File: src/rtl/processor_sharing_result_return_if.sv
// Result-return bus: two processor result ports, four stream sinks, fill levels and drop counter.
// The slave modport is the return-path block; the master modport is the processors plus consumers.
interface processor_sharing_result_return_if #(
    parameter int unsigned CNT_W  = 3,
    parameter int unsigned DROP_W = 8
);
    logic [15:0]            proc0_data;
    logic                   proc0_ready;
    logic [15:0]            proc1_data;
    logic                   proc1_ready;
    logic [3:0][15:0]       sink_data;
    logic [3:0]             sink_valid;
    logic [3:0]             sink_ready;
    logic [3:0][CNT_W-1:0]  fill;
    logic [DROP_W-1:0]      drop_count;

    modport master (
        output proc0_data, proc1_data, sink_ready,
        input  proc0_ready, proc1_ready, sink_data, sink_valid, fill, drop_count
    );

    modport slave (
        input  proc0_data, proc1_data, sink_ready,
        output proc0_ready, proc1_ready, sink_data, sink_valid, fill, drop_count
    );
endinterface

File: src/rtl/processor_sharing_result_return.sv
// Return path of the 4x2 processor-sharing model: routes PROC0/PROC1 results by tag into
// one FIFO per stream (A..D), drained by valid/ready sinks; illegal tags are counted and dropped.
module processor_sharing_result_return #(
    parameter int unsigned DEPTH  = 4,
    parameter int unsigned CNT_W  = 3,
    parameter int unsigned DROP_W = 8
) (
    input  logic                              clk,
    input  logic                              rst_n,
    processor_sharing_result_return_if.slave  bus
);
    localparam int unsigned PTR_W = (DEPTH > 1) ? $clog2(DEPTH) : 1;
    localparam int unsigned NS    = 4;
    localparam logic [CNT_W:0] DEPTH_C = (CNT_W+1)'(DEPTH);

    logic             legal0, legal1;
    logic             ill0, ill1;
    logic             acc0, acc1;
    logic [1:0]       t0, t1;
    logic [CNT_W:0]   occ0, occ1;
    logic [CNT_W-1:0] fill_q [NS];

    logic [DROP_W-1:0] drop_q, drop_d;
    logic [DROP_W:0]   drop_sum;

    // Returns {legal, stream index}; zero and unknown tags come back as not legal.
    function automatic logic [2:0] decode_tag(input logic [3:0] tag);
        case (tag)
            4'hA:    return 3'b100;
            4'hB:    return 3'b101;
            4'hC:    return 3'b110;
            4'hD:    return 3'b111;
            default: return 3'b000;
        endcase
    endfunction

    // Room is judged on registered fill only, so no sink_ready term reaches proc ready.
    always_comb begin
        {legal0, t0} = decode_tag(bus.proc0_data[15:12]);
        {legal1, t1} = decode_tag(bus.proc1_data[15:12]);
        ill0 = (bus.proc0_data != '0) && !legal0;
        ill1 = (bus.proc1_data != '0) && !legal1;

        occ0 = {1'b0, fill_q[t0]};
        acc0 = legal0 && (occ0 < DEPTH_C);
        occ1 = {1'b0, fill_q[t1]} + {{CNT_W{1'b0}}, (acc0 && (t0 == t1))};
        acc1 = legal1 && (occ1 < DEPTH_C);

        bus.proc0_ready = !legal0 || (occ0 < DEPTH_C);
        bus.proc1_ready = !legal1 || (occ1 < DEPTH_C);
    end

    always_comb begin
        drop_sum = {1'b0, drop_q} + (DROP_W+1)'(ill0) + (DROP_W+1)'(ill1);
        drop_d   = drop_sum[DROP_W] ? '1 : drop_sum[DROP_W-1:0];
    end

    always_ff @(posedge clk or negedge rst_n) begin
        if (!rst_n) drop_q <= '0;
        else        drop_q <= drop_d;
    end

    assign bus.drop_count = drop_q;

    for (genvar s = 0; s < NS; s++) begin : g_stream
        logic             push0, push1, pop;
        logic [PTR_W-1:0] wr_ptr_q, wr_ptr_d;
        logic [PTR_W-1:0] rd_ptr_q, rd_ptr_d;
        logic [CNT_W-1:0] cnt_q, cnt_d;
        logic [15:0]      mem_q [DEPTH];

        always_comb begin
            push0    = acc0 && (t0 == 2'(s));
            push1    = acc1 && (t1 == 2'(s));
            pop      = (cnt_q != '0) && bus.sink_ready[s];
            wr_ptr_d = wr_ptr_q + PTR_W'(push0) + PTR_W'(push1);
            rd_ptr_d = rd_ptr_q + PTR_W'(pop);
            cnt_d    = cnt_q + CNT_W'(push0) + CNT_W'(push1) - CNT_W'(pop);
        end

        always_ff @(posedge clk or negedge rst_n) begin
            if (!rst_n) begin
                wr_ptr_q <= '0;
                rd_ptr_q <= '0;
                cnt_q    <= '0;
            end else begin
                wr_ptr_q <= wr_ptr_d;
                rd_ptr_q <= rd_ptr_d;
                cnt_q    <= cnt_d;
            end
        end

        // Same-tag double accept: PROC0 lands first, PROC1 in the following slot.
        always_ff @(posedge clk) begin
            if (push0) mem_q[wr_ptr_q] <= bus.proc0_data;
            if (push1) mem_q[wr_ptr_q + PTR_W'(push0)] <= bus.proc1_data;
        end

        assign fill_q[s]         = cnt_q;
        assign bus.fill[s]       = cnt_q;
        assign bus.sink_valid[s] = (cnt_q != '0);
        assign bus.sink_data[s]  = (cnt_q != '0) ? mem_q[rd_ptr_q] : '0;
    end
endmodule

File: src/flat_wrapper.sv
// flat-port wrapper written by rule: the top's interface ports become plain ports
module processor_sharing_result_return_flat 
#(
    parameter int unsigned DEPTH  = 4,
    parameter int unsigned CNT_W  = 3,
    parameter int unsigned DROP_W = 8
)
  (clk, rst_n, bus_proc0_data, bus_proc1_data, bus_sink_ready, bus_proc0_ready, bus_proc1_ready, bus_sink_data, bus_sink_valid, bus_fill, bus_drop_count);
  processor_sharing_result_return_if #(.CNT_W(CNT_W), .DROP_W(DROP_W)) bus_i ();
  input  logic clk;
  input  logic rst_n;
  input wire logic [$bits(bus_i.proc0_data)-1:0] bus_proc0_data;
  input wire logic [$bits(bus_i.proc1_data)-1:0] bus_proc1_data;
  input wire logic [$bits(bus_i.sink_ready)-1:0] bus_sink_ready;
  output wire logic [$bits(bus_i.proc0_ready)-1:0] bus_proc0_ready;
  output wire logic [$bits(bus_i.proc1_ready)-1:0] bus_proc1_ready;
  output wire logic [$bits(bus_i.sink_data)-1:0] bus_sink_data;
  output wire logic [$bits(bus_i.sink_valid)-1:0] bus_sink_valid;
  output wire logic [$bits(bus_i.fill)-1:0] bus_fill;
  output wire logic [$bits(bus_i.drop_count)-1:0] bus_drop_count;
  assign bus_i.proc0_data = bus_proc0_data;
  assign bus_i.proc1_data = bus_proc1_data;
  assign bus_i.sink_ready = bus_sink_ready;
  assign bus_proc0_ready = bus_i.proc0_ready;
  assign bus_proc1_ready = bus_i.proc1_ready;
  assign bus_sink_data = bus_i.sink_data;
  assign bus_sink_valid = bus_i.sink_valid;
  assign bus_fill = bus_i.fill;
  assign bus_drop_count = bus_i.drop_count;
  processor_sharing_result_return #(.DEPTH(DEPTH), .CNT_W(CNT_W), .DROP_W(DROP_W)) u_core (.clk(clk), .rst_n(rst_n), .bus(bus_i));
endmodule
File: config.mk
export PLATFORM = asap7
export DESIGN_NAME = processor_sharing_result_return_flat
export DESIGN_NICKNAME = d
export VERILOG_FILES = /design/src/rtl/processor_sharing_result_return_if.sv /design/src/rtl/processor_sharing_result_return.sv /design/src/flat_wrapper.sv
export SDC_FILE = /design/constraint.sdc
export NUM_CORES = 1
export LEC_CHECK = 0
export ABC_AREA = 0
export BUFFER_PORTS_ARGS = -buffer_cell BUFx2_ASAP7_75t_R
export CAP_MARGIN = 20
export CORE_UTILIZATION = 45
export CORNER = BC
export DETAILED_ROUTE_END_ITERATION = 7
export PLACE_DENSITY_LB_ADDON = 0.1
export SYNTH_ARGS = -nofsm -noshare
export SYNTH_HDL_FRONTEND = slang
export SYNTH_SLANG_ARGS = --single-unit
export TNS_END_PERCENT = 50
File: constraint.sdc
# times in ps, capacitances in fF
create_clock -name clk -period 540 [get_ports clk]
set_input_delay 108 -clock clk [delete_from_list [all_inputs] [get_ports clk]]
set_output_delay 108 -clock clk [all_outputs]
set_load 2 [all_outputs]
==> results.md, run 1 <==
* Num CTS Buffers at 18
* IO buf count at 127
* YS warnings at 1
* Pin count of the biggest net entering global routing at 66
* Synthesized flop and latch total at 292
* Number of buffer and inverter stages on the critical path at 2
* Crit-path max cell delay at 52 ps
* GR Overflow Total at 0
* GRT Total Usage at about an eighth
* Routed vias at 18070
* Vias per std cell at around 8.6
* Post-synth top flop: DFFHQNx1
* Synth area leaders: DFFHQNx1 (32%), OA211x2 (6.8%), NAND2x1 (6.3%)
* Power per Cell Area at 17960 mW/mm²
* Fin nets at 1966
* Synth cell types at 44
* Antenna Cells at 0
* Crit share post-route at 91.80%
* Clock tree buffer depth at 3
* DR iter-0 viols at between 500 and 600
* Critical path fanouts, max at 27
* Clk_skew at 8.232 ps
* H-tree levels at 1
* Max-slew violations at 0
* Fin Setup TNS at 0 ps
* Tmin final at roughly 500 ps
* # clock sinks at 292
* Antenna Violating Nets Remaining at 0
* Crit path max-delay cell type: OA21x2
* Setup ws final at 44.29 ps
* Fill cell count at 2707
* Area leader, netlist: DFFHQNx1
* Crit. End Element: primary output
* Setup violations, final at 0
* Fin cells at about 2100
* Worst skew pair latency at 69 ps
* Async set-or-reset flop fraction in the synthesized netlist at 12.33%
* Die Ht at approximately 25 µm
* Final wirelength at ~6.6 mm
* Core area at 516.8 µm²
* Outcome: completed
* Critical Path, Cell by Cell: BUFx2 > XOR2x2 > OA211x2 > OR4x1 > AO221x1 > OA21x2 > OR3x1 > BUFx2
* Maxcap violations at 0
* Starting Density at 45.52%
* CTS tree: built
* Startpoint Class: input pin
* Area Growth Syn to Fin at 5.311%
* Dpl hpwl at 4.196 mm
* First-pass GRT wire length at 9.435 mm
* Die ar. at 618.3 µm²
* # Post-CTS Setup Buffers at 0
* I/O pins at 128
* CP top delay family: compound AO/OA/AOI/OAI gates
* Fraction of layout cells with a size suffix above 1 at a little under a third
* # resized after CTS at 0
* Hold Path Class: reg -> reg
* Vias in the first global route at 15190
* Worst Tran Pin Value at 175.0 ps
* CP Data Arrival Time at roughly 390 ps
* Rows at between 80 and 90
* Hold-fix buffers at CTS at 0
* Pre-Repair DR Iteration Count at 4
* Fmax at 2.017 GHz
* Most frequent cell after synthesis: INVx1
* Sequential share of the synthesized area at 37.53%
* Worst EP required at 432 ps
* Top cell type's share of synthesized area at 31.73%
* Cell total after placement at slightly above 2000
* Pre-CTS setup slack at 17.85 ps
* WS Path Type: in -> out
* Final Util at 47.94%
* Clk pin slew, worst setup/hold paths at approximately 13 ps
* DRC violations left at 0
* RSZ-0062 raised after global routing: no
* Peak supply drop at roughly 4 mV
* Pleak at 146.9 nW
* Die X-Extent at 24.87 µm
* Most frequent cells after synthesis: INVx1 (291), DFFHQNx1 (256), NAND2x1 (169), OA211x2 (138), BUFx2 (133)
* Synthesized area at between 200 and 250 µm²
* Avg Cell Area, Syn at 0.1257 µm²
* Rel. slew slack at 45.33%
* Avg WL per Cell at approximately 3.1 µm
* Final Hold Vio Count at 0
* Total chip power at about 4.4 mW
* Most used cell, CP: BUFx2
* Clk Tree Root Cell: BUFx8
* Gp weighted congestion at 0.5924
* Synthesized instance count at 1872
## flip-flops by register name, indices dropped and copies added (netlist names)
register                  cells
u_core.g_stream.mem_q       256
u_core.g_stream.rd_ptr_q      8
u_core.g_stream.wr_ptr_q      8
u_core.bus.drop_count         8
u_core.g_stream.cnt_q        12
## cell families after synthesis
family          count (synthesis)  share of synthesized area, %
other cells                     1                       0.01859
xor+xnor                       25                         1.710
flops                         292                         37.53
buf+inv                       450                         10.65
simple gates                  498                         19.15
fa+ha+maj                      20                         1.611
compound gates                586                         29.34
## cell usage in the layout (no fill, tap or decap), types with 20 or more instances in the layout
master,n
INVx1,291
DFFHQNx1,256
NAND2x1,169
OA211x2,138
BUFx2,128
AND2x2,119
AO21x1,118
AO221x1,88
OA21x2,85
AND3x1,73
AO22x1,59
AND4x1,42
DFFASRHQNx1,36
TIEHIx1,36
OR3x1,28
NOR2x1,27
AO32x1,21
AOI22x1,21
XNOR2x2,20
## power by group
part,switching (mW),leakage (nW),total (mW),internal [mW]
Combinational,1.01,95.8,2.09,1.07
Clock,0.323,7.22,0.679,0.355
Sequential,0.252,43.8,1.68,1.43
## layer usage
layer,wire length (µm),vias to the layer above,global-route usage [%]
M6,4,0,0
M5,138,2,1.688
M3,2966,1263,23.21
M1,-,6509,-
M2,2686,10180,32.40
M7,0,-,0
M4,754,116,3.106
## final timing paths
| check | startpoint | endpoint | slack, ps | depth (start not counted) |
|---|---|---|---|---|
| max | bus_proc0_data[13] | bus_proc1_ready | 44 | 8 |
| min | u_core.g_stream[1].mem_q[2][12]$_DFFE_PP_ | u_core.g_stream[1].mem_q[2][12]$_DFFE_PP_ | 34 | 1 |
| max reg2reg | u_core.g_stream[1].cnt_q[2]$_DFF_PN0_ | u_core.g_stream[2].mem_q[3][9]$_DFFE_PP_ | 117 | 11 |
| min reg2reg | u_core.g_stream[1].mem_q[2][12]$_DFFE_PP_ | u_core.g_stream[1].mem_q[2][12]$_DFFE_PP_ | 34 | 1 |
| max in group asynchronous | rst_n | u_core.g_stream[1].rd_ptr_q[0]$_DFF_PN0_ | 433 | 1 |
| min in group asynchronous | rst_n | u_core.g_stream[0].rd_ptr_q[1]$_DFF_PN0_ | 59 | 1 |
## layout make-up
class                      count  area, µm²  area share, %
inverter                     292      12.79          5.161
clock inverter                 7     0.9477         0.3825
sequential                   292      88.30          35.64
clock buffer                  25      6.663          2.689
tie                           36      1.575         0.6355
multi-input combinational   1129      121.9          49.19
timing repair buffer         143      10.72          4.325
tap                          168      4.899          1.977
## per-stage QoR
step	hold WS [ps]	instance area, µm²
after global placement	34.15	240.2
after global routing	35.47	247.8
final	34.38	247.8
after detailed placement	33.94	240.2
after CTS	34.50	247.8
after floorplan	33.12	236.8
Power figures use the tool's default switching activity.
==> run 2: changes to the inputs <==
--- a/config.mk
+++ b/config.mk
@@ -10,6 +10,7 @@
 export CAP_MARGIN = 20
 export CORE_UTILIZATION = 45
 export CORNER = BC
+export CTS_BUF_LIST = BUFx8_ASAP7_75t_R BUFx16f_ASAP7_75t_R
 export DETAILED_ROUTE_END_ITERATION = 7
 export PLACE_DENSITY_LB_ADDON = 0.1
 export SYNTH_ARGS = -nofsm -noshare
==> run 2 against run 1 <==
  * Sequential share of layout area rose by 0.063 points
  * Core utilization fell by 0.085 points
  * Sequential power is essentially flat
  * Power is 0.73% lower
  * Largest power group unchanged
==> results.md, run 2 (synthesized netlist as in run 1, its figures left out) <==
* Hold WS at 34.37 ps (-0.001600 ps)
* Routed vias at 17890 (-0.96%)
* First-pass GRT wire length at 9.425 mm (-0.11%)
* Die ar. at 618.3 µm² (unchanged)
* Critical path fanouts, max at 27 (unchanged)
* CP Data Arrival Time at 386 ps (-2 ps)
* Pleak at 146.4 nW (-0.33%)
* Crit. End Element: primary output
* GR Overflow Total at 0 (unchanged)
* Peak supply drop at 3.518 mV (-9.9%)
* Maxcap violations at 0 (unchanged)
* Hold-fix buffers at CTS at 0 (unchanged)
* Gp weighted congestion at 0.5924 (unchanged)
* Rows at 84 (unchanged)
* # Post-CTS Setup Buffers at 0 (unchanged)
* Num CTS Buffers at 18 (unchanged)
* Final wirelength at 6.529 mm (-0.32%)
* Clk pin slew, worst setup/hold paths at 13 ps (about the same)
* Critical Path, Cell by Cell: BUFx2 > XOR2x2 > OA211x2 > OR4x1 > AO221x1 > OA21x2 > OR3x1 > BUFx2
* CTS tree: built
* Max reg flops at 256 (unchanged)
* IO buf count at 127 (unchanged)
* Top sig layer: M6
* Power per Cell Area at 17860 mW/mm² (-0.55%)
* RSZ-0062 raised after global routing: no
* Die Ht at 24.87 µm (unchanged)
* H-tree levels at 1 (unchanged)
* Max-slew violations at 0 (unchanged)
* Clk_skew at 8.332 ps (+0.1007 ps)
* DR iter-0 viols at 577 (+4.5%)
* DRC violations left at 0 (unchanged)
* Fin nets at 1966 (unchanged)
* Pin count of the biggest net entering global routing at 66 (unchanged)
* Total chip power at 4.417 mW (-0.73%)
* Clock tree buffer depth at 3 (unchanged)
* Vias per std cell at 8.553 (-0.96%)
* Top reg by flops: u_core.g_stream.mem_q
* Fmax at 2.025 GHz (+0.40%)
* Most used cell, CP: BUFx2
* Worst EP required at 432 ps (about the same)
* Dpl hpwl at 4.196 mm (unchanged)
* Pre-Repair DR Iteration Count at 4 (unchanged)
* I/O pins at 128 (unchanged)
* Rel. slew slack at 46.27% (+0.94 points)
* DRT M2 WL at 2.651 mm (-1.3%)
* Hold Path Class: reg -> reg
* Setup violations, final at 0 (unchanged)
* Core area at 516.8 µm² (unchanged)
* Fin cells at 2092 (unchanged)
* Worst Tran Pin Value at 171.9 ps (-3.014 ps)
* Tmin final at 493.7 ps (-1.999 ps)
* Area Growth Syn to Fin at 5.125%
* Starting Density at 45.52% (unchanged)
* Commonest non-fill, non-tap cell in the layout: INVx1
* Avg WL per Cell at 3.121 µm (-0.32%)
* Crit share post-route at 91.43% (-0.37 points)
* Die X-Extent at 24.87 µm (unchanged)
* Startpoint Class: input pin
* Crit-path max cell delay at 52 ps (about the same)
* Antenna Violating Nets Remaining at 0 (unchanged)
* M3 routed WL at 2.946 mm (-0.67%)
* WS Path Type: in -> out
* # clock sinks at 292 (unchanged)
* Worst skew pair latency at 69 ps (about the same)
* Final Util at 47.86% (-0.085 points)
* Fin Setup TNS at 0 ps (unchanged)
* Cell total after placement at 2060 (unchanged)
* Final Hold Vio Count at 0 (unchanged)
* Largest registers: u_core.g_stream.mem_q x256, u_core.g_stream.cnt_q x12
* Antenna Cells at 0 (unchanged)
* GRT Total Usage at 12.36% (about the same)
* Vias in the first global route at 15180 (-0.059%)
* Most frequent cells in the layout: INVx1 (292), DFFHQNx1 (256), NAND2x1 (169)
* WL M4 at 787 µm (+4.4%)
* Outcome: completed
* Crit path max-delay cell type: OA21x2
* # resized after CTS at 0 (unchanged)
* Fraction of layout cells with a size suffix above 1 at 30.20% (-0.052 points)
* Clk Tree Root Cell: BUFx8
## run 2: worst paths after layout
check	startpoint	to	slack, ps	cells after the start
setup / recovery	bus_proc0_data[13]	bus_proc1_ready	46	8
hold / removal	u_core.g_stream[1].mem_q[2][12]$_DFFE_PP_	u_core.g_stream[1].mem_q[2][12]$_DFFE_PP_	34	1
setup reg to reg	u_core.g_stream[1].cnt_q[2]$_DFF_PN0_	u_core.g_stream[2].mem_q[3][11]$_DFFE_PP_	119	11
hold reg to reg	u_core.g_stream[1].mem_q[2][12]$_DFFE_PP_	u_core.g_stream[1].mem_q[2][12]$_DFFE_PP_	34	1
max in group asynchronous	rst_n	u_core.g_stream[0].rd_ptr_q[0]$_DFF_PN0_	434	1
min in group asynchronous	rst_n	u_core.g_stream[0].rd_ptr_q[1]$_DFF_PN0_	60	1
## run 2: per-stage QoR
step / cell area (µm²) / worst slack [ps]
floorplan: 236.8 / 86.81
global placement: 240.2 / 25.12
detailed placement: 240.2 / 17.85
CTS: 247.3 / 50.23
global route: 247.3 / 41.47
finish: 247.3 / 46.29
## run 2: layer usage
metal / global-route usage, % / up-vias
M7: 0 / -
M3: 23.22 / 1251
M5: 1.688 / 2
M1: - / 6509
M6: 0 / 0
M4: 3.031 / 119
M2: 32.43 / 10010
## run 2: layout make-up
cell class	instances	area, µm²
Clock buffer	21	6.007
Clock inverter	11	1.166
Fill cell	2713	269.5
Inverter	292	12.79
Multi-Input combinational cell	1129	121.9
Sequential cell	292	88.30
Tap cell	168	4.899
Tie cell	36	1.575
Timing Repair Buffer	143	10.72
## run 2: critical path: cells and delay by family
| kind | cells | cell delay [ps] |
|---|---|---|
| AOI/OAI and AO/OA | 3 | 125 |
| and+or+nand+nor | 2 | 62 |
| buffers and inverters | 2 | 45 |
| xor gates and xnor gates | 1 | 34 |
## run 2: power breakdown
| part | internal, mW | switching [mW] | total (mW) |
|---|---|---|---|
| clock | 0.326 | 0.323 | 0.649 |
| sequential | 1.43 | 0.251 | 1.68 |
| combinational | 1.07 | 1.01 | 2.08 |
| total | 2.83 | 1.59 | 4.42 |
==> run 3: changes to the inputs <==
--- a/config.mk
+++ b/config.mk
@@ -12,7 +12,7 @@
 export CORNER = BC
 export CTS_BUF_LIST = BUFx8_ASAP7_75t_R BUFx16f_ASAP7_75t_R
 export DETAILED_ROUTE_END_ITERATION = 7
-export PLACE_DENSITY_LB_ADDON = 0.1
+export PLACE_DENSITY = 0.68
 export SYNTH_ARGS = -nofsm -noshare
 export SYNTH_HDL_FRONTEND = slang
 export SYNTH_SLANG_ARGS = --single-unit
==> run 3 against run 2 <==
  * Critical path depth did not move
  * Flip-flop and latch count did not move
  * Clock skew is 0.35 ps higher
  * Sequential share of layout area hardly changed
  * Count of clock-buffer cells in the layout is 1 higher
  * Worst setup slack better by 17 ps
  * Non-clock buffer count is 1 higher
  * Power fell by 0.40%
==> results.md, run 3 (synthesized netlist as in run 1, its figures left out) <==
* Outcome: completed
* Most frequent cells in the layout: INVx1 (295), DFFHQNx1 (256), NAND2x1 (169)
* Area Growth Syn to Fin at 5.131% (about the same)
* Final Hold Vio Count at 0 (unchanged)
* Clock Power Share at 14.4% (-0.3 points)
* First-pass GRT wire length at 9.100 mm (-3.4%)
* Hold Path Class: reg -> reg
* Critical Path, Cell by Cell: BUFx2 > INVx1 > NAND2x1 > AO32x1 > OR3x1 > OA21x2 > OR3x1 > BUFx2
* I/O pins at 128 (unchanged)
* Pre-Repair DR Iteration Count at 4 (unchanged)
* Worst skew pair latency at 68 ps (about the same)
* Routed vias at 17950 (+0.33%)
* Startpoint Class: input pin
* Die ar. at 618.3 µm² (unchanged)
* # Post-CTS Setup Buffers at 0 (unchanged)
* Pin count of the biggest net entering global routing at 53 (-20%)
* Fin nets at 1966 (unchanged)
* Logic pwr share at 47.1% (about the same)
* M2 Resource Use GR at 28.90% (-3.5 points)
* CP Data Arrival Time at 369 ps (-17 ps)
* Maxcap violations at 0 (unchanged)
* GRT Total Usage at 11.75% (-0.61 points)
* Max reg flops at 256 (unchanged)
* # resized after CTS at 0 (unchanged)
* Gp weighted congestion at 0.5966 (+0.71%)
* RSZ-0062 raised after global routing: no
* Die Ht at 24.87 µm (unchanged)
* Switching Fraction at 35.49% (-0.41 points)
* Top reg by flops: u_core.g_stream.mem_q
* H-tree levels at 1 (unchanged)
* Critical path fanouts, max at 27 (unchanged)
* Worst Tran Pin Value at 156.5 ps (-15.47 ps)
* Fraction of layout cells with a size suffix above 1 at 29.97% (-0.23 points)
* Pleak at 146.6 nW (+0.17%)
* Clk Tree Root Cell: BUFx8
* Num CTS Buffers at 17 (-1)
* Max-slew violations at 0 (unchanged)
* Crit share post-route at 88.29% (-3.1 points)
* Final wirelength at 6.210 mm (-4.9%)
* Global routing's busiest layer: M2
* M3 usage at 23.63% (+0.41 points)
* Crit. End Element: primary output
* Rel. slew slack at 51.10% (+4.8 points)
* Net switching power at 1.561 mW (-1.5%)
* Hold-fix buffers at CTS at 0 (unchanged)
* Hold WS at 34.36 ps (-0.01800 ps)
* Peak supply drop at 4.689 mV (+33%)
* Pint at 2.838 mW (+0.25%)
* Fmax at 2.097 GHz (+3.6%)
* Reg power frac at 38.6% (+0.5 points)
* Power per Cell Area at 17790 mW/mm² (-0.40%)
* Rows at 84 (unchanged)
* Starting Density at 45.52% (unchanged)
* Worst EP required at 432 ps (about the same)
* Antenna Cells at 0 (unchanged)
* CTS tree: built
* DR iter-0 viols at 432 (-25%)
* Antenna Violating Nets Remaining at 0 (unchanged)
* Tmin final at 476.8 ps (-16.95 ps)
* Vias in the first global route at 15430 (+1.7%)
* Clk pin slew, worst setup/hold paths at 13 ps (about the same)
* Vias per std cell at 8.589 (+0.43%)
* # clock sinks at 292 (unchanged)
* Die X-Extent at 24.87 µm (unchanged)
* Commonest non-fill, non-tap cell in the layout: INVx1
* WS Path Type: in -> out
* Crit path max-delay cell type: OA21x2
* DRC violations left at 0 (unchanged)
* Fin Setup TNS at 0 ps (unchanged)
* Setup violations, final at 0 (unchanged)
* Clk_skew at 8.683 ps (+0.3506 ps)
* GR Overflow Total at 0 (unchanged)
* Largest registers: u_core.g_stream.mem_q x256, u_core.g_stream.cnt_q x12
* IO buf count at 127 (unchanged)
* Dpl hpwl at 4.088 mm (-2.6%)
* M4 Use GR at 2.729% (-0.30 points)
* Core area at 516.8 µm² (unchanged)
* Final Util at 47.86% (about the same)
* Crit-path max cell delay at 50 ps (-2 ps)
* Avg WL per Cell at 2.971 µm (-4.8%)
* Clock tree buffer depth at 3 (unchanged)
-- run 3: worst paths after layout --
check | from | to | slack [ps] | cells past startpoint
worst min-delay path | u_core.g_stream[1].mem_q[2][12]$_DFFE_PP_ | u_core.g_stream[1].mem_q[2][12]$_DFFE_PP_ | 34 | 1
worst max register to register | u_core.g_stream[1].cnt_q[2]$_DFF_PN0_ | u_core.g_stream[2].mem_q[3][2]$_DFFE_PP_ | 124 | 11
worst min register to register | u_core.g_stream[1].mem_q[2][12]$_DFFE_PP_ | u_core.g_stream[1].mem_q[2][12]$_DFFE_PP_ | 34 | 1
min in group asynchronous | rst_n | u_core.g_stream[3].rd_ptr_q[0]$_DFF_PN0_ | 62 | 1
worst max-delay path | bus_proc0_data[13] | bus_proc1_ready | 63 | 8
max in group asynchronous | rst_n | u_core.g_stream[0].wr_ptr_q[1]$_DFF_PN0_ | 438 | 1
-- run 3: layout make-up --
class	count	area, µm²
clock buffer	22	6.328
multi-input combinational	1129	121.9
tap	168	4.899
sequential	292	88.30
fill	2629	269.5
clock inverter	7	0.6561
inverter	292	12.79
timing repair buffer	144	10.92
tie	36	1.575
-- run 3: per-layer routing --
| layer | vias up | wire [µm] | share of wire, % |
|---|---|---|---|
| M2 | 10010 | 2264 | 36 |
| M5 | 0 | 127 | 2.0 |
| M7 | - | 0 | 0 |
| M3 | 1302 | 2972 | 48 |
| M1 | 6510 | - | - |
| M6 | 0 | 0 | 0 |
| M4 | 127 | 845 | 14 |
-- run 3: stage by stage --
stage                     power (mW)  cell area [µm²]  worst slack, ps  cells
final                          4.399            247.4            63.24   2090
after global routing           4.530            247.4            57.59   2090
after CTS                      4.400            247.4            69.67   2090
after detailed placement       3.787            240.4            36.48   2061
after global placement         3.773            240.4            48.02   2061
after floorplan                3.356            236.8            86.81   1907
-- run 3: critical path, delay by kind of cell --
family / cells / cell delay (ps)
buffers and inverters: 3 / 81
and+or+nand+nor: 3 / 86
AOI/OAI and AO/OA: 2 / 82
-- run 3: power by group through the flow --
stage | clock network, mW | logic, mW | registers (mW)
after global placement | 0 | 2.05 | 1.72
after floorplan | 0 | 1.70 | 1.66
after global routing | 0.655 | 2.16 | 1.71
final | 0.632 | 2.07 | 1.70
after CTS | 0.633 | 2.07 | 1.70
after detailed placement | 0 | 2.06 | 1.72
